This design was run with a modified .lib file in place of the original IHP SG13G2 PDK's. Gate delays, capacitances and power were changed (see the excerpt below), so these are not the results of the original IHP SG13G2. The PDK's .lef, .gds and wire RC files are unchanged.

[config.mk]
export PLATFORM = ihp-sg13g2
export DESIGN_NAME = logit_argmax_rx
export DESIGN_NICKNAME = d
export VERILOG_FILES = /design/src/rtl/logit_argmax_rx.sv
export SDC_FILE = /design/constraint.sdc
export NUM_CORES = 2
export LEC_CHECK = 0
export BUFFER_PORTS_ARGS = -buffer_cell sg13g2_buf_2
export CORE_ASPECT_RATIO = 0.9
export CORE_UTILIZATION = 60
export DETAILED_ROUTE_END_ITERATION = 6
export LIB_FILES = /design/modified/sg13g2_stdcell_typ_1p20V_25C.lib
export PLACE_DENSITY = 0.82
export SYNTH_ARGS = -nofsm -noshare
export SYNTH_HDL_FRONTEND = slang
export SYNTH_SLANG_ARGS = --single-unit
[constraint.sdc]
create_clock -name clk -period 13.9 [get_ports clk]
set_input_delay 2.085 -clock clk [delete_from_list [all_inputs] [get_ports clk]]
set_output_delay 2.085 -clock clk [all_outputs]
set_load 0.1 [all_outputs]
[src/rtl/logit_argmax_rx.sv]
// Frame receiver for classifier logits: buffers one frame, tracks top-1/top-2
// on the fly and hands the argmax, score, margin and detect flag to the host.
module logit_argmax_rx #(
    parameter int NUM_CLASSES = 20,
    parameter int DATA_W      = 32,
    parameter int ADDR_W      = 5
) (
    input  logic              clk,
    input  logic              rst,
    input  logic [DATA_W-1:0] in_data,
    input  logic [ADDR_W-1:0] in_addr,
    input  logic              in_valid,
    input  logic [DATA_W-1:0] threshold,
    output logic              result_valid,
    input  logic              result_ready,
    output logic [ADDR_W-1:0] class_idx,
    output logic [DATA_W-1:0] class_score,
    output logic [DATA_W-1:0] margin,
    output logic              detect,
    output logic              err_seq,
    output logic              err_overrun,
    output logic              busy,
    input  logic [ADDR_W-1:0] rd_addr,
    output logic [DATA_W-1:0] rd_data
);

    typedef enum logic [1:0] {IDLE, COLLECT, HOLD} state_e;

    localparam logic [ADDR_W-1:0] LAST_ADDR = ADDR_W'(NUM_CLASSES - 1);
    localparam logic [ADDR_W:0]   NCLS      = (ADDR_W + 1)'(NUM_CLASSES);
    localparam logic [DATA_W-1:0] SMIN      = {1'b1, {(DATA_W-1){1'b0}}};
    localparam logic [DATA_W-1:0] SMAX      = {1'b0, {(DATA_W-1){1'b1}}};

    state_e                         state_q, state_d;
    logic [ADDR_W-1:0]              expected_q, expected_d;
    logic [DATA_W-1:0]              best_q, best_d, second_q, second_d;
    logic [ADDR_W-1:0]              best_idx_q, best_idx_d;
    logic [ADDR_W-1:0]              class_idx_q, class_idx_d;
    logic [DATA_W-1:0]              class_score_q, class_score_d;
    logic [DATA_W-1:0]              margin_q, margin_d;
    logic                           detect_q, detect_d;
    logic                           err_seq_q, err_seq_d;
    logic                           err_ovr_q, err_ovr_d;
    logic [NUM_CLASSES-1:0][DATA_W-1:0] buf_q;
    logic                           buf_we;
    logic                           start, accept;
    logic [DATA_W:0]                diff;

    always_comb begin
        state_d       = state_q;
        expected_d    = expected_q;
        best_d        = best_q;
        second_d      = second_q;
        best_idx_d    = best_idx_q;
        class_idx_d   = class_idx_q;
        class_score_d = class_score_q;
        margin_d      = margin_q;
        detect_d      = detect_q;
        err_seq_d     = 1'b0;
        err_ovr_d     = 1'b0;
        buf_we        = 1'b0;
        start         = 1'b0;
        accept        = 1'b0;
        diff          = '0;

        case (state_q)
            IDLE: begin
                if (in_valid) begin
                    if (in_addr == '0) start = 1'b1;
                    else               err_seq_d = 1'b1;
                end
            end
            COLLECT: begin
                // expected is never 0 here, so an addr-0 mismatch is a restart
                if (in_valid) begin
                    if (in_addr == expected_q) begin
                        accept = 1'b1;
                    end else if (in_addr == '0) begin
                        err_seq_d = 1'b1;
                        start     = 1'b1;
                    end else begin
                        err_seq_d = 1'b1;
                        state_d   = IDLE;
                    end
                end
            end
            HOLD: begin
                if (result_ready) begin
                    if (!in_valid) begin
                        state_d = IDLE;
                    end else if (in_addr == '0) begin
                        start = 1'b1;
                    end else begin
                        err_seq_d = 1'b1;
                        state_d   = IDLE;
                    end
                end else if (in_valid) begin
                    err_ovr_d = 1'b1;
                end
            end
            default: state_d = IDLE;
        endcase

        if (start) begin
            buf_we     = 1'b1;
            best_d     = in_data;
            second_d   = SMIN;
            best_idx_d = '0;
            expected_d = ADDR_W'(1);
            state_d    = COLLECT;
        end

        if (accept) begin
            buf_we     = 1'b1;
            expected_d = expected_q + 1'b1;
            // strict compares keep the lower index on ties
            if ($signed(in_data) > $signed(best_q)) begin
                second_d   = best_q;
                best_d     = in_data;
                best_idx_d = in_addr;
            end else if ($signed(in_data) > $signed(second_q)) begin
                second_d = in_data;
            end
            if (in_addr == LAST_ADDR) begin
                // best >= second always holds, so only overflow above SMAX matters
                diff          = {best_d[DATA_W-1], best_d} - {second_d[DATA_W-1], second_d};
                margin_d      = (diff[DATA_W] || diff[DATA_W-1]) ? SMAX : diff[DATA_W-1:0];
                class_idx_d   = best_idx_d;
                class_score_d = best_d;
                detect_d      = $signed(margin_d) >= $signed(threshold);
                state_d       = HOLD;
            end
        end
    end

    always_ff @(posedge clk) begin
        if (rst) begin
            state_q       <= IDLE;
            expected_q    <= '0;
            best_q        <= '0;
            second_q      <= '0;
            best_idx_q    <= '0;
            class_idx_q   <= '0;
            class_score_q <= '0;
            margin_q      <= '0;
            detect_q      <= 1'b0;
            err_seq_q     <= 1'b0;
            err_ovr_q     <= 1'b0;
            buf_q         <= '0;
        end else begin
            state_q       <= state_d;
            expected_q    <= expected_d;
            best_q        <= best_d;
            second_q      <= second_d;
            best_idx_q    <= best_idx_d;
            class_idx_q   <= class_idx_d;
            class_score_q <= class_score_d;
            margin_q      <= margin_d;
            detect_q      <= detect_d;
            err_seq_q     <= err_seq_d;
            err_ovr_q     <= err_ovr_d;
            if (buf_we) buf_q[in_addr] <= in_data;
        end
    end

    assign result_valid = (state_q == HOLD);
    assign busy         = (state_q == COLLECT);
    assign class_idx    = class_idx_q;
    assign class_score  = class_score_q;
    assign margin       = margin_q;
    assign detect       = detect_q;
    assign err_seq      = err_seq_q;
    assign err_overrun  = err_ovr_q;
    assign rd_data      = ({1'b0, rd_addr} < NCLS) ? buf_q[rd_addr] : '0;

endmodule

[ihp-sg13g2_excerpts/config.mk]
# Some lines of ihp-sg13g2/config.mk
# A value set with ?= is a default, which the design's own settings replace.
export DONT_USE_CELLS += \
sg13g2_lgcp_1 \
sg13g2_sighold \
sg13g2_slgcp_1 \
sg13g2_dfrbp_2
export CORE_MARGIN ?= 17.5
export PLACE_DENSITY ?= 0.65
export MIN_ROUTING_LAYER    ?= Metal2
export MAX_ROUTING_LAYER    ?= Metal5
[ihp-sg13g2_excerpts/tech.lef]
# Some lines of ihp-sg13g2/lef/sg13g2_tech.lef
LAYER Metal2
  TYPE ROUTING ;
  DIRECTION VERTICAL ;
  PITCH 0.48 ;
  WIDTH 0.20 ;
END Metal2
LAYER Metal3
  TYPE ROUTING ;
  DIRECTION HORIZONTAL ;
  PITCH 0.42 ;
  WIDTH 0.20 ;
END Metal3
LAYER Metal4
  TYPE ROUTING ;
  DIRECTION VERTICAL ;
  PITCH 0.48 ;
  WIDTH 0.20 ;
END Metal4
LAYER Metal5
  TYPE ROUTING ;
  DIRECTION HORIZONTAL ;
  PITCH 0.42 ;
  WIDTH 0.20 ;
END Metal5
# Some lines of ihp-sg13g2/lef/sg13g2_stdcell.lef
SITE CoreSite
  CLASS CORE ;
  SIZE 0.48 BY 3.78 ;
END CoreSite
[ihp-sg13g2_excerpts/setRC.tcl]
# Some lines of ihp-sg13g2/setRC.tcl
# Resistance in kohm and capacitance in pF, per um of wire. Final timing uses extracted values instead.
set_layer_rc -layer Metal2 -resistance 2.53519E-03 -capacitance 1.69121E-04
set_layer_rc -layer Metal3 -resistance 1.54329E-03 -capacitance 1.82832E-04
set_layer_rc -layer Metal4 -resistance 6.31424E-04 -capacitance 1.66454E-04
set_layer_rc -layer Metal5 -resistance 6.84051E-04 -capacitance 8.57431E-05
set_wire_rc -signal -resistance 2.07259E-03 -capacitance 1.73072E-04
set_wire_rc -clock -resistance 2.48603E-03 -capacitance 1.44812E-04
[ihp-sg13g2_excerpts/modified/cells.lib]
/* modified .lib: these are not the original PDK's values */
/* An excerpt, not the whole library; the values are the modified ones that the flow read. Cells:
   for some kinds of gate, the type with the most total area after synthesis. Some cells of the
   worst setup path after layout are included. Some of that path's arcs have their delay table, with
   only the index points near the path's slews and loads. Where several tables fit an arc's edges,
   the slowest sets its delay; tables that set no delay on this path are left out. Further tables
   are examples, with their first few index points only. Everything else is left out. */
/* /design/modified/sg13g2_stdcell_typ_1p20V_25C.lib (modified) */
library (sg13g2_stdcell_typ_1p20V_25C) {
  delay_model : table_lookup;
  capacitive_load_unit (1,pf);
  leakage_power_unit : "1pW";
  time_unit : "1ns";
  voltage_unit : "1V";
  input_threshold_pct_fall : 50;
  input_threshold_pct_rise : 50;
  nom_voltage : 1.2;
  output_threshold_pct_fall : 50;
  output_threshold_pct_rise : 50;
  slew_lower_threshold_pct_fall : 20;
  slew_lower_threshold_pct_rise : 20;
  slew_upper_threshold_pct_fall : 80;
  slew_upper_threshold_pct_rise : 80;
  power_lut_template (POWER_7x7ds1) {
    variable_1 : input_transition_time;
    variable_2 : total_output_net_capacitance;
  }
  lu_table_template (TIMING_DELAY_7x7ds1) {
    variable_1 : input_net_transition;
    variable_2 : total_output_net_capacitance;
  }
  power_lut_template (passive_POWER_7x1ds1) {
    variable_1 : input_transition_time;
  }
  cell (sg13g2_a21oi_1) {
    area : 9.072;
    cell_leakage_power : 207.203;
    pin (Y) {
      direction : "output";
      function : "!((A1*A2)+B1)";
      internal_power () {
        related_pin : "B1";
        rise_power (POWER_7x7ds1) {
          index_1 ("0.0186, 0.0966, 0.174");
          index_2 ("0.001, 0.0234");
          values ( \
            "0.00335127, 0.00401991", \
            "0.00326244, 0.00364802", \
            "0.00349256, 0.00353362" \
          );
        }
      }
    }
    pin (A1) {
      direction : "input";
      capacitance : 0.00271253;
      rise_capacitance : 0.00268733;
      fall_capacitance : 0.00273773;
    }
    pin (A2) {
      direction : "input";
      capacitance : 0.00274454;
      rise_capacitance : 0.00278624;
      fall_capacitance : 0.00270284;
    }
    pin (B1) {
      direction : "input";
      capacitance : 0.00259046;
      rise_capacitance : 0.00265392;
      fall_capacitance : 0.00252701;
    }
  }
  cell (sg13g2_a221oi_1) {
    area : 14.5152;
    pin (Y) {
      direction : "output";
      function : "!((A1*A2)+(B1*B2)+C1)";
      timing () {
        related_pin : "A1";
        timing_sense : negative_unate;
        timing_type : combinational;
        when : "(A2 * B1 * !B2 * !C1)";
        cell_rise (TIMING_DELAY_7x7ds1) {
          index_1 ("0.0186, 0.0966");
          index_2 ("0.001, 0.0234, 0.039");
          values ( \
            "0.19329, 0.556304, 0.805307", \
            "0.244598, 0.611418, 0.861041" \
          );
        }
      }
    }
    pin (A1) {
      direction : "input";
      capacitance : 0.0026699;
      rise_capacitance : 0.00264712;
      fall_capacitance : 0.00269266;
    }
    pin (A2) {
      direction : "input";
      capacitance : 0.00270222;
      rise_capacitance : 0.00274568;
      fall_capacitance : 0.00265877;
    }
    pin (B1) {
      direction : "input";
      capacitance : 0.00263208;
      rise_capacitance : 0.00262459;
      fall_capacitance : 0.00263956;
    }
    pin (B2) {
      direction : "input";
      capacitance : 0.00271853;
      rise_capacitance : 0.00277672;
      fall_capacitance : 0.00266035;
    }
    pin (C1) {
      direction : "input";
      capacitance : 0.00257031;
      rise_capacitance : 0.00264003;
      fall_capacitance : 0.00250059;
    }
  }
  cell (sg13g2_and2_1) {
    area : 9.072;
    cell_leakage_power : 368.795;
    pin (X) {
      direction : "output";
      function : "(A*B)";
      timing () {
        related_pin : "A";
        timing_sense : positive_unate;
        timing_type : combinational;
        cell_rise (TIMING_DELAY_7x7ds1) {
          index_1 ("0.0186, 0.0966, 0.174");
          index_2 ("0.001, 0.0234");
          values ( \
            "0.0994462, 0.202623", \
            "0.147731, 0.252368", \
            "0.179416, 0.285293" \
          );
        }
      }
    }
    pin (A) {
      direction : "input";
      capacitance : 0.00305107;
      rise_capacitance : 0.00305324;
      fall_capacitance : 0.00304889;
    }
    pin (B) {
      direction : "input";
      capacitance : 0.00304334;
      rise_capacitance : 0.0031074;
      fall_capacitance : 0.00297929;
    }
  }
  cell (sg13g2_buf_1) {
    area : 7.2576;
    cell_leakage_power : 293.443;
    pin (X) {
      direction : "output";
      function : "A";
      timing () {
        related_pin : "A";
        timing_sense : positive_unate;
        timing_type : combinational;
        cell_rise (TIMING_DELAY_7x7ds1) {
          index_1 ("0.0966, 0.174, 0.3294, 0.6408");
          index_2 ("0.0234, 0.039, 0.0648");
          values ( \
            "0.180566, 0.233379, 0.320275", \
            "0.206643, 0.259355, 0.346398", \
            "0.245272, 0.297885, 0.384534", \
            "0.3013, 0.353462, 0.440001" \
          );
        }
      }
    }
    pin (A) {
      direction : "input";
      capacitance : 0.00203705;
      rise_capacitance : 0.00206346;
      fall_capacitance : 0.00201065;
    }
  }
  cell (sg13g2_dfrbpq_1) {
    area : 48.9888;
    cell_leakage_power : 653.46;
    pin (Q) {
      direction : "output";
      function : "IQ";
      timing () {
        related_pin : "CLK";
        timing_sense : non_unate;
        timing_type : rising_edge;
        cell_rise (TIMING_DELAY_7x7ds1) {
          index_1 ("0.0186, 0.0966, 0.174");
          index_2 ("0.001, 0.0234, 0.039");
          values ( \
            "0.175069, 0.248143, 0.296657", \
            "0.217149, 0.290866, 0.33951", \
            "0.245898, 0.31948, 0.368112" \
          );
        }
      }
    }
    pin (CLK) {
      direction : "input";
      capacitance : 0.00285277;
      rise_capacitance : 0.00305843;
      fall_capacitance : 0.00261283;
      internal_power () {
        rise_power (passive_POWER_7x1ds1) {
          index_1 ("0.0186, 0.0966, 0.174");
          values ( \
            "0.0141399, 0.0136454, 0.0136792" \
          );
        }
      }
    }
    pin (D) {
      direction : "input";
      capacitance : 0.00146221;
      rise_capacitance : 0.00145182;
      fall_capacitance : 0.00147261;
    }
    pin (RESET_B) {
      direction : "input";
      capacitance : 0.00523926;
      rise_capacitance : 0.00524949;
      fall_capacitance : 0.00523073;
    }
    ff (IQ,IQN) {
      clear : "RESET_B'";
      clocked_on : "CLK";
      next_state : "D";
    }
  }
  cell (sg13g2_inv_1) {
    area : 5.4432;
    cell_leakage_power : 104.585;
    pin (Y) {
      direction : "output";
      function : "!(A)";
      timing () {
        related_pin : "A";
        timing_sense : negative_unate;
        timing_type : combinational;
        cell_rise (TIMING_DELAY_7x7ds1) {
          index_1 ("0.0186, 0.0966, 0.174");
          index_2 ("0.001, 0.0234, 0.039");
          values ( \
            "0.0269398, 0.111215, 0.167859", \
            "0.0521818, 0.166866, 0.225768", \
            "0.0647917, 0.210949, 0.27672" \
          );
        }
      }
    }
    pin (A) {
      direction : "input";
      capacitance : 0.00298215;
      rise_capacitance : 0.00303597;
      fall_capacitance : 0.00292834;
    }
  }
  cell (sg13g2_mux2_1) {
    area : 18.144;
    pin (X) {
      direction : "output";
      function : "(!S*A0)+(S*A1)";
      timing () {
        related_pin : "S";
        timing_sense : negative_unate;
        timing_type : combinational;
        when : "(A0 * !A1)";
        cell_rise (TIMING_DELAY_7x7ds1) {
          index_1 ("0.0966, 0.174, 0.3294, 0.6408");
          index_2 ("0.001, 0.0234, 0.039");
          values ( \
            "0.193522, 0.283672, 0.340478", \
            "0.220445, 0.310561, 0.367264", \
            "0.258658, 0.348858, 0.405642", \
            "0.311501, 0.402009, 0.458801" \
          );
        }
      }
    }
    pin (A0) {
      direction : "input";
      capacitance : 0.00244688;
      rise_capacitance : 0.00248425;
      fall_capacitance : 0.00240951;
    }
    pin (A1) {
      direction : "input";
      capacitance : 0.00253846;
      rise_capacitance : 0.00257567;
      fall_capacitance : 0.00250124;
    }
    pin (S) {
      direction : "input";
      capacitance : 0.00444427;
      rise_capacitance : 0.004485;
      fall_capacitance : 0.00440355;
    }
  }
  cell (sg13g2_mux4_1) {
    area : 38.1024;
    cell_leakage_power : 1050.84;
    pin (X) {
      direction : "output";
      function : "(A0*(!S0*!S1))+(A1*(S0*!S1))+(A2*(!S0*S1))+(A3*(S0*S1))";
    }
    pin (A0) {
      direction : "input";
      capacitance : 0.00244851;
      rise_capacitance : 0.00248677;
      fall_capacitance : 0.00241025;
    }
    pin (A1) {
      direction : "input";
      capacitance : 0.00242857;
      rise_capacitance : 0.00246448;
      fall_capacitance : 0.00239267;
    }
    pin (A2) {
      direction : "input";
      capacitance : 0.00244732;
      rise_capacitance : 0.00248406;
      fall_capacitance : 0.00241058;
    }
    pin (A3) {
      direction : "input";
      capacitance : 0.00250167;
      rise_capacitance : 0.00253738;
      fall_capacitance : 0.00246595;
    }
    pin (S0) {
      direction : "input";
      capacitance : 0.00725893;
      rise_capacitance : 0.00865098;
      fall_capacitance : 0.00586687;
    }
    pin (S1) {
      direction : "input";
      capacitance : 0.00441588;
      rise_capacitance : 0.0044645;
      fall_capacitance : 0.00436726;
    }
  }
  cell (sg13g2_nand2_1) {
    area : 7.2576;
    cell_leakage_power : 141.367;
    pin (Y) {
      direction : "output";
      function : "!(A*B)";
      internal_power () {
        related_pin : "B";
        rise_power (POWER_7x7ds1) {
          index_1 ("0.0186, 0.0966, 0.174");
          index_2 ("0.001, 0.0234, 0.039");
          values ( \
            "0.00237851, 0.00255841, 0.00252831", \
            "0.00219249, 0.00239242, 0.00239876", \
            "0.00233435, 0.00231723, 0.00236247" \
          );
        }
      }
    }
    pin (A) {
      direction : "input";
      capacitance : 0.00366513;
      rise_capacitance : 0.0037181;
      fall_capacitance : 0.00361216;
    }
    pin (B) {
      direction : "input";
      capacitance : 0.00378221;
      rise_capacitance : 0.00393196;
      fall_capacitance : 0.00363245;
    }
  }
  cell (sg13g2_nand2b_1) {
    area : 9.072;
    pin (Y) {
      direction : "output";
      function : "!(!A_N*B)";
      timing () {
        related_pin : "B";
        timing_sense : negative_unate;
        timing_type : combinational;
        cell_fall (TIMING_DELAY_7x7ds1) {
          index_1 ("0.0966, 0.174, 0.3294, 0.6408");
          index_2 ("0.001, 0.0234, 0.039");
          values ( \
            "0.0874718, 0.240191, 0.332971", \
            "0.107859, 0.284328, 0.381731", \
            "0.134431, 0.357171, 0.46651", \
            "0.169991, 0.470839, 0.605436" \
          );
        }
      }
    }
    pin (A_N) {
      direction : "input";
      capacitance : 0.00284757;
      rise_capacitance : 0.00288557;
      fall_capacitance : 0.00280957;
    }
    pin (B) {
      direction : "input";
      capacitance : 0.00384222;
      rise_capacitance : 0.00399251;
      fall_capacitance : 0.00369194;
    }
  }
  cell (sg13g2_nor2_1) {
    area : 7.2576;
    cell_leakage_power : 130.19;
    pin (Y) {
      direction : "output";
      function : "!(A+B)";
    }
    pin (A) {
      direction : "input";
      capacitance : 0.00261498;
      rise_capacitance : 0.00259047;
      fall_capacitance : 0.00263949;
    }
    pin (B) {
      direction : "input";
      capacitance : 0.00251039;
      rise_capacitance : 0.00257378;
      fall_capacitance : 0.00244699;
    }
  }
  cell (sg13g2_nor2_2) {
    area : 10.8864;
    pin (Y) {
      direction : "output";
      function : "!(A+B)";
      timing () {
        related_pin : "A";
        timing_sense : negative_unate;
        timing_type : combinational;
        cell_fall (TIMING_DELAY_7x7ds1) {
          index_1 ("0.174, 0.3294, 0.6408");
          index_2 ("0.001, 0.0234, 0.039");
          values ( \
            "0.100311, 0.190463, 0.233862", \
            "0.13061, 0.255255, 0.31281", \
            "0.17134, 0.347431, 0.428753" \
          );
        }
      }
    }
    pin (A) {
      direction : "input";
      capacitance : 0.00499086;
      rise_capacitance : 0.00495154;
      fall_capacitance : 0.00503017;
    }
    pin (B) {
      direction : "input";
      capacitance : 0.00481972;
      rise_capacitance : 0.00494596;
      fall_capacitance : 0.00469346;
    }
  }
  cell (sg13g2_o21ai_1) {
    area : 9.072;
    cell_leakage_power : 283.674;
    pin (Y) {
      direction : "output";
      function : "!((A1+A2)*B1)";
      timing () {
        related_pin : "A1";
        timing_sense : negative_unate;
        timing_type : combinational;
        cell_rise (TIMING_DELAY_7x7ds1) {
          index_1 ("0.0186, 0.0966, 0.174");
          index_2 ("0.001, 0.0234");
          values ( \
            "0.0721888, 0.241517", \
            "0.102976, 0.276515", \
            "0.122995, 0.306466" \
          );
        }
      }
    }
    pin (A1) {
      direction : "input";
      capacitance : 0.00296696;
      rise_capacitance : 0.00304848;
      fall_capacitance : 0.00288545;
    }
    pin (A2) {
      direction : "input";
      capacitance : 0.00293973;
      rise_capacitance : 0.00310424;
      fall_capacitance : 0.00277522;
    }
    pin (B1) {
      direction : "input";
      capacitance : 0.00282447;
      rise_capacitance : 0.00290367;
      fall_capacitance : 0.00274528;
    }
  }
  cell (sg13g2_or3_1) {
    area : 12.7008;
    pin (X) {
      direction : "output";
      function : "(A+B+C)";
      timing () {
        related_pin : "A";
        timing_sense : positive_unate;
        timing_type : combinational;
        cell_fall (TIMING_DELAY_7x7ds1) {
          index_1 ("0.0966, 0.174");
          index_2 ("0.001, 0.0234");
          values ( \
            "0.268755, 0.394921", \
            "0.300429, 0.428583" \
          );
        }
      }
    }
    pin (A) {
      direction : "input";
      capacitance : 0.00228292;
      rise_capacitance : 0.00229223;
      fall_capacitance : 0.00227362;
    }
    pin (B) {
      direction : "input";
      capacitance : 0.00222431;
      rise_capacitance : 0.00225665;
      fall_capacitance : 0.00219197;
    }
    pin (C) {
      direction : "input";
      capacitance : 0.00211471;
      rise_capacitance : 0.00219946;
      fall_capacitance : 0.00202997;
    }
  }
  cell (sg13g2_or4_1) {
    area : 14.5152;
    cell_leakage_power : 299.103;
    pin (X) {
      direction : "output";
      function : "(A+B+C+D)";
    }
    pin (A) {
      direction : "input";
      capacitance : 0.00227731;
      rise_capacitance : 0.0022889;
      fall_capacitance : 0.00226572;
    }
    pin (B) {
      direction : "input";
      capacitance : 0.00219749;
      rise_capacitance : 0.00222838;
      fall_capacitance : 0.00216661;
    }
    pin (C) {
      direction : "input";
      capacitance : 0.00216866;
      rise_capacitance : 0.00221353;
      fall_capacitance : 0.00212381;
    }
    pin (D) {
      direction : "input";
      capacitance : 0.00209642;
      rise_capacitance : 0.00218818;
      fall_capacitance : 0.00200465;
    }
  }
  cell (sg13g2_tiehi) {
    area : 7.2576;
    cell_leakage_power : 90.0025;
    pin (L_HI) {
      direction : "output";
      function : "1";
    }
  }
  cell (sg13g2_xnor2_1) {
    area : 14.5152;
    cell_leakage_power : 488.865;
    pin (Y) {
      direction : "output";
      function : "!(A^B)";
      timing () {
        related_pin : "A";
        timing_sense : non_unate;
        timing_type : combinational;
        cell_rise (TIMING_DELAY_7x7ds1) {
          index_1 ("0.0186, 0.0966, 0.174");
          index_2 ("0.001, 0.0234, 0.039");
          values ( \
            "0.0598357, 0.205057, 0.303982", \
            "0.0901316, 0.240441, 0.339767", \
            "0.108952, 0.271004, 0.371187" \
          );
        }
      }
    }
    pin (A) {
      direction : "input";
      capacitance : 0.0059591;
      rise_capacitance : 0.00599428;
      fall_capacitance : 0.00592392;
    }
    pin (B) {
      direction : "input";
      capacitance : 0.00539361;
      rise_capacitance : 0.00541619;
      fall_capacitance : 0.00537103;
    }
  }
}
# results with the modified .lib
Word level (Yosys, flattened, before mapping)
Cells that the tools add are included.
Storage, ports and cells
  flip-flop bits (word level): 788
Operators by class
  add/subtract/negate cells: 2
  equal/unequal tests: 4
  reduce and logical (&&, ||, !) cells: 7
  multiplexer cells: 48
  magnitude comparators: 7
  bitwise gates (word level): 1
Operators by type and width (number)
  $bwmux 640: 1
  $mux 32: 13
  $bmux 32 s5: 1
  $demux 32 s5: 1
  $gt 32x32->1: 2
  $sub 32x32->33: 1
  $ge 32x32->1: 1
  $mux 5: 5
  $mux 1: 16
  $mux 2: 8
  $lt 5x6->1 const B: 2
  $pmux 1 s3: 2
  $pmux 2 s3: 1
  $add 5x1->5 const B: 1
  $eq 5x5->1: 1
  $eq 5x5->1 const B: 1
  $ge 5x1->1 const B: 1
  $logic_not 5->1: 1
  $lt 5x5->1 const B: 1
  $reduce_or 3->1: 1
  $eq 2x1->1 const B: 1
  $eq 2x2->1 const B: 1
  $logic_not 2->1: 1
  $reduce_and 2->1: 1
  4 further kinds: 4

Depth between registers and ports, before layout
  depth in word-level cells: 13
  depth in mapped cells: 36

Worst setup path after synthesis
OpenSTA, ideal clock, no wires.
  kind: in2reg
  start point: input port in_data[2]
  end point: register detect_q (netlist: detect)
  arrival: 8.228 ns
  path slack: 5.530 ns
  path buffers: 10
  stages on the path: 33
  data required time: 13.757 ns
  path through: buf_4 buf_4 nand2b_1 a221oi_1 a21o_1 a221oi_1 or4_1 buf_8 a21o_1 buf_8 buf_16 mux2_1 a22oi_1 buf_2 nand2_2 a221oi_1 buf_1 nand4_1 a221oi_1 a21o_2 a21o_2 buf_8 a22oi_1 or4_1 buf_4 o21ai_1 and4_1 a221oi_1 buf_4 or2_2 a221oi_1 a221oi_1 a21o_1
Between the ends
  cells in the longest elaborated chain, start to end: 8
Ends and longest elaborated chain
  start: declaration: RTL line 10  | input logic [DATA_W-1:0] in_data,
  $gt 32x32->1: RTL line 121  | end else if ($signed(in_data) > $signed(second_q)) begin
  $mux 32: RTL line 121
  $mux 32: RTL line 117  | if ($signed(in_data) > $signed(best_q)) begin
  $mux 32: RTL line 113  | if (accept) begin
  $sub 32x32->33 (*): RTL line 126  | diff = {best_d[DATA_W-1], best_d} - {second_d[DATA_W-1], second_d};
  $logic_or 1x1->1: RTL line 127  | margin_d = (diff[DATA_W] || diff[DATA_W-1]) ? SMAX : diff[DATA_W-1:0];
  $mux 32 (*): RTL line 127
  $ge 32x32->1 (*): RTL line 130  | detect_d = $signed(margin_d) >= $signed(threshold);
  end signal: assignment: RTL line 159  | detect_q <= detect_d;
  end: declaration: RTL line 41  | logic detect_q, detect_d;
Mark *: on every way between the ends. The rest lies on a longest branch, timed or not. The select of a mux whose other input is x is not followed.
A chain may end at the register's enable or synchronous reset.

Worst setup path after layout
  start point: input port in_data[25]
  end point: register detect_q (netlist: detect)
The elaborated chain is that of the path after synthesis.

The excerpt's cells in the synthesized netlist
Cells by type
  dfrbpq_1: number 787, area of all instances 38554.2 um2
  nand2_1: number 1507, area of all instances 10937.2 um2
  a21oi_1: number 822, area of all instances 7457.2 um2
  mux4_1: number 192, area of all instances 7315.7 um2
  buf_1: number 521, area of all instances 3781.2 um2
  nor2_1: number 233, area of all instances 1691.0 um2
  mux2_1: number 62, area of all instances 1124.9 um2
  o21ai_1: number 119, area of all instances 1079.6 um2
  a221oi_1: number 53, area of all instances 769.3 um2
  nand2b_1: number 79, area of all instances 716.7 um2
  xnor2_1: number 47, area of all instances 682.2 um2
  inv_1: number 111, area of all instances 604.2 um2
  and2_1: number 51, area of all instances 462.7 um2
  or4_1: number 12, area of all instances 174.2 um2
  or3_1: number 11, area of all instances 139.7 um2
  nor2_2: number 6, area of all instances 65.3 um2
  tiehi: number 1, area of all instances 7.3 um2
  types not in the excerpt (26): number 672, area of all instances 7773.7 um2
  all cells: number 5286, area of all instances 83336.2 um2

Slew, load and delay along the final worst setup path
Extracted parasitics: loads include the wires, and delays are computed at the effective capacitance, not at the whole load.
Start of the path
  kind: in2reg
  input arrival: 2.0850 ns
Arc by arc
  buf_2: pins A to X, edge in and out rise to rise, wire delay to the input 0.0003 ns, input slew 0.0006 ns, fanout 8, load 0.0418 pF, cell delay 0.1321 ns, arrival at the output 2.2174 ns
  buf_1: pins A to X, edge in and out rise to rise, wire delay to the input 0.0008 ns, input slew 0.1130 ns, fanout 7, load 0.0497 pF, cell delay 0.2737 ns, arrival at the output 2.4919 ns
  nand2b_1: pins B to Y, edge in and out rise to fall, wire delay to the input 0.0019 ns, input slew 0.2504 ns, fanout 3, load 0.0130 pF, cell delay 0.2277 ns, arrival at the output 2.7215 ns
  a221oi_1: pins B1 to Y, edge in and out fall to rise, wire delay to the input 0.0001 ns, input slew 0.1626 ns, fanout 1, load 0.0045 pF, cell delay 0.3101 ns, arrival at the output 3.0316 ns
  a21oi_1: pins A2 to Y, edge in and out rise to fall, wire delay to the input 0.0000 ns, input slew 0.2324 ns, fanout 1, load 0.0041 pF, cell delay 0.2153 ns, arrival at the output 3.2470 ns
  o21ai_1: pins A1 to Y, edge in and out fall to rise, wire delay to the input 0.0000 ns, input slew 0.1269 ns, fanout 2, load 0.0220 pF, cell delay 0.2767 ns, arrival at the output 3.5237 ns
  nor2_2: pins A to Y, edge in and out rise to fall, wire delay to the input 0.0007 ns, input slew 0.2663 ns, fanout 5, load 0.0171 pF, cell delay 0.1979 ns, arrival at the output 3.7223 ns
  nor3_1: pins B to Y, edge in and out fall to rise, wire delay to the input 0.0001 ns, input slew 0.1331 ns, fanout 7, load 0.0329 pF, cell delay 0.6272 ns, arrival at the output 4.3495 ns
  a21oi_1: pins A2 to Y, edge in and out rise to fall, wire delay to the input 0.0004 ns, input slew 0.6874 ns, fanout 3, load 0.0272 pF, cell delay 0.6814 ns, arrival at the output 5.0313 ns
  buf_1: pins A to X, edge in and out fall to fall, wire delay to the input 0.0004 ns, input slew 0.4676 ns, fanout 8, load 0.0526 pF, cell delay 0.3369 ns, arrival at the output 5.3686 ns
  buf_1: pins A to X, edge in and out fall to fall, wire delay to the input 0.0002 ns, input slew 0.2052 ns, fanout 8, load 0.0503 pF, cell delay 0.2780 ns, arrival at the output 5.6467 ns
  mux2_1: pins S to X, edge in and out fall to rise, wire delay to the input 0.0006 ns, input slew 0.1949 ns, fanout 4, load 0.0236 pF, cell delay 0.3164 ns, arrival at the output 5.9637 ns
  [... 5 more ...]
  a21oi_2: pins A2 to Y, edge in and out rise to fall, wire delay to the input 0.0001 ns, input slew 0.1534 ns, fanout 2, load 0.0186 pF, cell delay 0.2294 ns, arrival at the output 7.8451 ns
  or3_1: pins A to X, edge in and out fall to fall, wire delay to the input 0.0004 ns, input slew 0.1613 ns, fanout 2, load 0.0088 pF, cell delay 0.3398 ns, arrival at the output 8.1852 ns
  a221oi_1: pins A1 to Y, edge in and out fall to rise, wire delay to the input 0.0001 ns, input slew 0.0863 ns, fanout 5, load 0.0194 pF, cell delay 0.5385 ns, arrival at the output 8.7237 ns
  buf_1: pins A to X, edge in and out rise to rise, wire delay to the input 0.0001 ns, input slew 0.5592 ns, fanout 8, load 0.0358 pF, cell delay 0.3279 ns, arrival at the output 9.0517 ns
  buf_1: pins A to X, edge in and out rise to rise, wire delay to the input 0.0005 ns, input slew 0.1860 ns, fanout 7, load 0.0339 pF, cell delay 0.2449 ns, arrival at the output 9.2972 ns
  nand3_1: pins C to Y, edge in and out rise to fall, wire delay to the input 0.0004 ns, input slew 0.1747 ns, fanout 1, load 0.0042 pF, cell delay 0.1734 ns, arrival at the output 9.4710 ns
  nor3_1: pins C to Y, edge in and out fall to rise, wire delay to the input 0.0000 ns, input slew 0.1319 ns, fanout 1, load 0.0040 pF, cell delay 0.1844 ns, arrival at the output 9.6554 ns
  a221oi_1: pins C1 to Y, edge in and out rise to fall, wire delay to the input 0.0000 ns, input slew 0.1690 ns, fanout 4, load 0.0193 pF, cell delay 0.2514 ns, arrival at the output 9.9068 ns
  or2_2: pins B to X, edge in and out fall to fall, wire delay to the input 0.0002 ns, input slew 0.2787 ns, fanout 2, load 0.0078 pF, cell delay 0.3661 ns, arrival at the output 10.2732 ns
  a221oi_1: pins B2 to Y, edge in and out fall to rise, wire delay to the input 0.0001 ns, input slew 0.0804 ns, fanout 1, load 0.0052 pF, cell delay 0.3038 ns, arrival at the output 10.5770 ns
  a221oi_1: pins A2 to Y, edge in and out rise to fall, wire delay to the input 0.0000 ns, input slew 0.2418 ns, fanout 1, load 0.0035 pF, cell delay 0.2556 ns, arrival at the output 10.8326 ns
  a21o_1: pins B1 to X, edge in and out fall to fall, wire delay to the input 0.0000 ns, input slew 0.1951 ns, fanout 1, load 0.0046 pF, cell delay 0.2922 ns, arrival at the output 11.1248 ns
End of the path
  arrival: 11.1249 ns
  data required time: 14.1855 ns
  path slack: 3.0606 ns

# results with the modified .lib
==> results.py <==
metrics = {
    "synthesis": {
        "synthTopCellsByCount": "1507 x nand2_1, 822 x a21oi_1, 787 x dfrbpq_1, 521 x buf_1, 233 x nor2_1",
        "yosysMostFrequentCell": "nand2_1",
        "syn_area_sq_um": 83300,
        "netlist_instances": 5286,
        "synthDominantCellAreaShare_pct": 46.3,
        "synth-seq-area-share_pct": 46.3,
        "synth_cell_types": 43,
        "ys_ff_latch": 787,
        "yosys_warnings": 1,
        "synth.top_cells.by_area": "dfrbpq_1 46%, nand2_1 13%, a21oi_1 8.9%, mux4_1 8.8%, buf_1 4.5%",
        "synth_area_leader_cell": "dfrbpq_1",
        "synth.avg_cell_area_sq_um": 15.8,
        "synth_ff_type": "dfrbpq_1",
    },
    "timing": {
        "fmax_ghz": 0.0923,
        "setup_viol": 0,
        "rsz0062_at_grt": "no",
        "hold_viol_final": 0,
        "layout_setup_ws_ps": 3060,
        "relSlewSlack_pct": 49.2,
        "tns_ps": 0,
        "finClkSkew_ps": 26.6,
        "worst_slew_pin_slew_ps": 1270,
        "drv_slew": 0,
        "period_needed_ps": 10840,
        "drv_fanout": 2,
        "fin_crit_sh_pct": 78.0,
    },
    "floorplan": {
        "die_y_um": 389,
        "dieArea_sq_um": 166000,
        "start_util_pct": 60.5,
        "die_w_um": 428,
        "coreArea_sq_um": 138000,
        "num_rows": 93,
        "tapcell.inserted": 0,
        "ios": 184,
    },
    "worst_setup_path": {
        "reg2reg_to": "detect",
        "cpLargestDelayFamily": "compound AO/OA/AOI/OAI gates",
        "critPathRequiredTime_ps": 14190,
        "cp_slowest_cell": "a21oi_1",
        "rr_worst_depth": 27,
        "path_buf_inv": 6,
        "arrival_ps": 11120,
        "criticalPathCategory": "input port to register",
        "critPathCaptureType": "register",
        "r2r_start": "best_q[29]",
        "path_max_fanout": 8,
        "cp-start-kind": "input port",
        "critPathMaxStageDelay_ps": 680,
        "crit_top_cell": "a221oi_1",
        "r2r_setup_slack_ps": 4880,
    },
    "clocking": {
        "htreeDepth": 4,
        "clock_sinks": 787,
        "clk_latency_ps": 440,
        "cts.clk_slew.worst_paths_ps": 30,
        "cts-buffers-inserted": 116,
        "clock_path_buffers": 3,
        "tritoncts": "done",
        "cts.repair.resized": 0,
        "ctsHoldBuffers": 0,
        "cts_setup_buffers": 0,
        "root_buffer": "buf_16",
    },
    "finish": {
        "multiInputGateArea_sq_um": 38400,
        "fillers": 6362,
        "drive_gt1_share_pct": 5.62,
        "final-seq-area_sq_um": 38600,
        "nets": 6384,
        "synthToLayoutAreaGrowth_pct": 14.2,
        "utilization_pct": 69.0,
    },
    "worst_hold_path": {
        "hp-start": "buf_q[153]",
        "hold_path_depth": 2,
        "min_to": "buf_q[153]",
        "hold_path.class": "register to register",
    },
    "pwr": {
        "p_comb_share_pct": 6.6,
        "switching_power_uw": 953,
        "vdd.ir_drop.worst_mv": 2.53,
        "p_leak_nw": 5300,
        "p_int_mw": 6.57,
        "power.density_nw_per_um2": 79.1,
        "pwr-share-seq_pct": 52.1,
        "clkPwrFrac_pct": 41.3,
        "p_sw_share_pct": 12.7,
    },
    "route": {
        "first_pass_iters": 7,
        "totalWireLength_mm": 217,
        "vias_per_cell": 6.75,
        "drt-initial-drc-count": 3913,
        "wire_per_inst_um": 34.4,
        "vias": 42670,
        "drc_errors": 0,
        "antenna_left": 0,
    },
    "placement": {
        "port_buffers": 182,
        "globalplace.congestion": 0.567,
        "dpl.hpwl_mm": 164,
        "dpl_worst_slack_ps": 3090,
    },
    "global_route": {
        "grt_pass1_vias": 40557,
        "grt_pass1_wl_mm": 319,
        "grt_overflow": 0,
        "antenna_found_initial": 0,
        "grt_start_max_net_pins": 17,
        "grt.total_usage_pct": 16.6,
    },
    "run": {
        "drv_cap": 0,
    },
    "outcome": {
        "status": "finished with violations",
        "violations": "max-fanout violations",
    },
}
## worst max path at each step
| stage | from | to | slack, ps | depth (start not counted) |
|---|---|---|---|---|
| floorplan | in_data[2] | detect | 5530 | 33 |
| global placement | in_data[25] | detect | 3340 | 29 |
| detailed placement | in_data[25] | detect | 3090 | 29 |
| CTS | in_data[25] | detect | 3550 | 29 |
| global route | in_data[25] | detect | 2770 | 29 |
| finish | in_data[25] | detect | 3060 | 29 |
## through the flow
stage / cells / area [sq um] / power, mW / hold slack, ps
2_1_floorplan: 6072 / 89000 / 4.37 / 365
3_3_place_gp: 6188 / 89200 / 4.43 / 376
3_5_place_dp: 6188 / 89200 / 4.44 / 385
4_1_cts: 6318 / 95100 / 7.49 / 394
5_1_grt: 6318 / 95100 / 7.61 / 410
6_report: 6319 / 95200 / 7.53 / 396
## cell type report
type / instances / area share, %
tie cells: 788 / 6.01
inverters: 111 / 0.635
flip-flops and latches: 787 / 40.5
diodes: 1 / 0.00572
repair buffers: 772 / 6.24
multi-input cells: 3730 / 40.4
clock buffers: 130 / 6.20
## flip-flops by register name, summed over array words and instances (netlist names)
name         count
margin          31
expected_q       5
best_idx_q       5
buf_q          640
class_idx        5
err_seq          1
class_score     32
detect           1
best_q          32
second_q        32
err_overrun      1
state_q          2
## kinds of logic after synthesis
family / synth area share (%)
flops: 46.3
other cells: 0.0174
buf+inv: 7.60
compound gates: 12.9
xor+xnor: 1.52
mux: 10.1
simple gates: 21.5
## cells in the final DEF (no fill, tap or decap), drive strengths merged
cell type / netlist / final
a21o: 40 / 40
a21oi: 832 / 832
a221oi: 53 / 53
a22oi: 75 / 75
and2: 51 / 51
and3: 24 / 24
and4: 11 / 11
antennanp: 0 / 1
buf: 656 / 902
dfrbpq: 787 / 787
inv: 111 / 111
mux2: 62 / 62
mux4: 192 / 192
nand2: 1511 / 1511
nand2b: 83 / 83
nand3: 80 / 80
nand3b: 7 / 7
nand4: 34 / 34
nor2: 239 / 239
nor2b: 60 / 60
nor3: 106 / 106
nor4: 20 / 20
o21ai: 119 / 119
or2: 20 / 20
or3: 11 / 11
or4: 13 / 13
tiehi: 1 / 787
tielo: 1 / 1
xnor2: 47 / 47
xor2: 40 / 40
## tightest hold or removal path, delay by kind of cell, from the launching register on
kind               cells  cell delay, ps
and+or+nand+nor        1              50
DFF                    1             200
AOI/OAI and AO/OA      1              90
## power by group through the flow
stage | logic [mW] | clock network, mW | registers (mW)
after global placement | 0.469 | 0 | 3.96
final | 0.497 | 3.11 | 3.92
after CTS | 0.478 | 3.09 | 3.92
after detailed placement | 0.476 | 0 | 3.96
after floorplan | 0.407 | 0 | 3.96
after global routing | 0.521 | 3.17 | 3.92
## per-layer routing
layer	GRT usage [%]	up-vias	routed length, um
Metal1	-	19807	-
Metal2	39.9	20205	101000
Metal3	26.4	2586	97000
Metal4	1.20	72	18500
Metal5	0.0981	-	874
No activity file was read; power rests on OpenSTA's default activity.
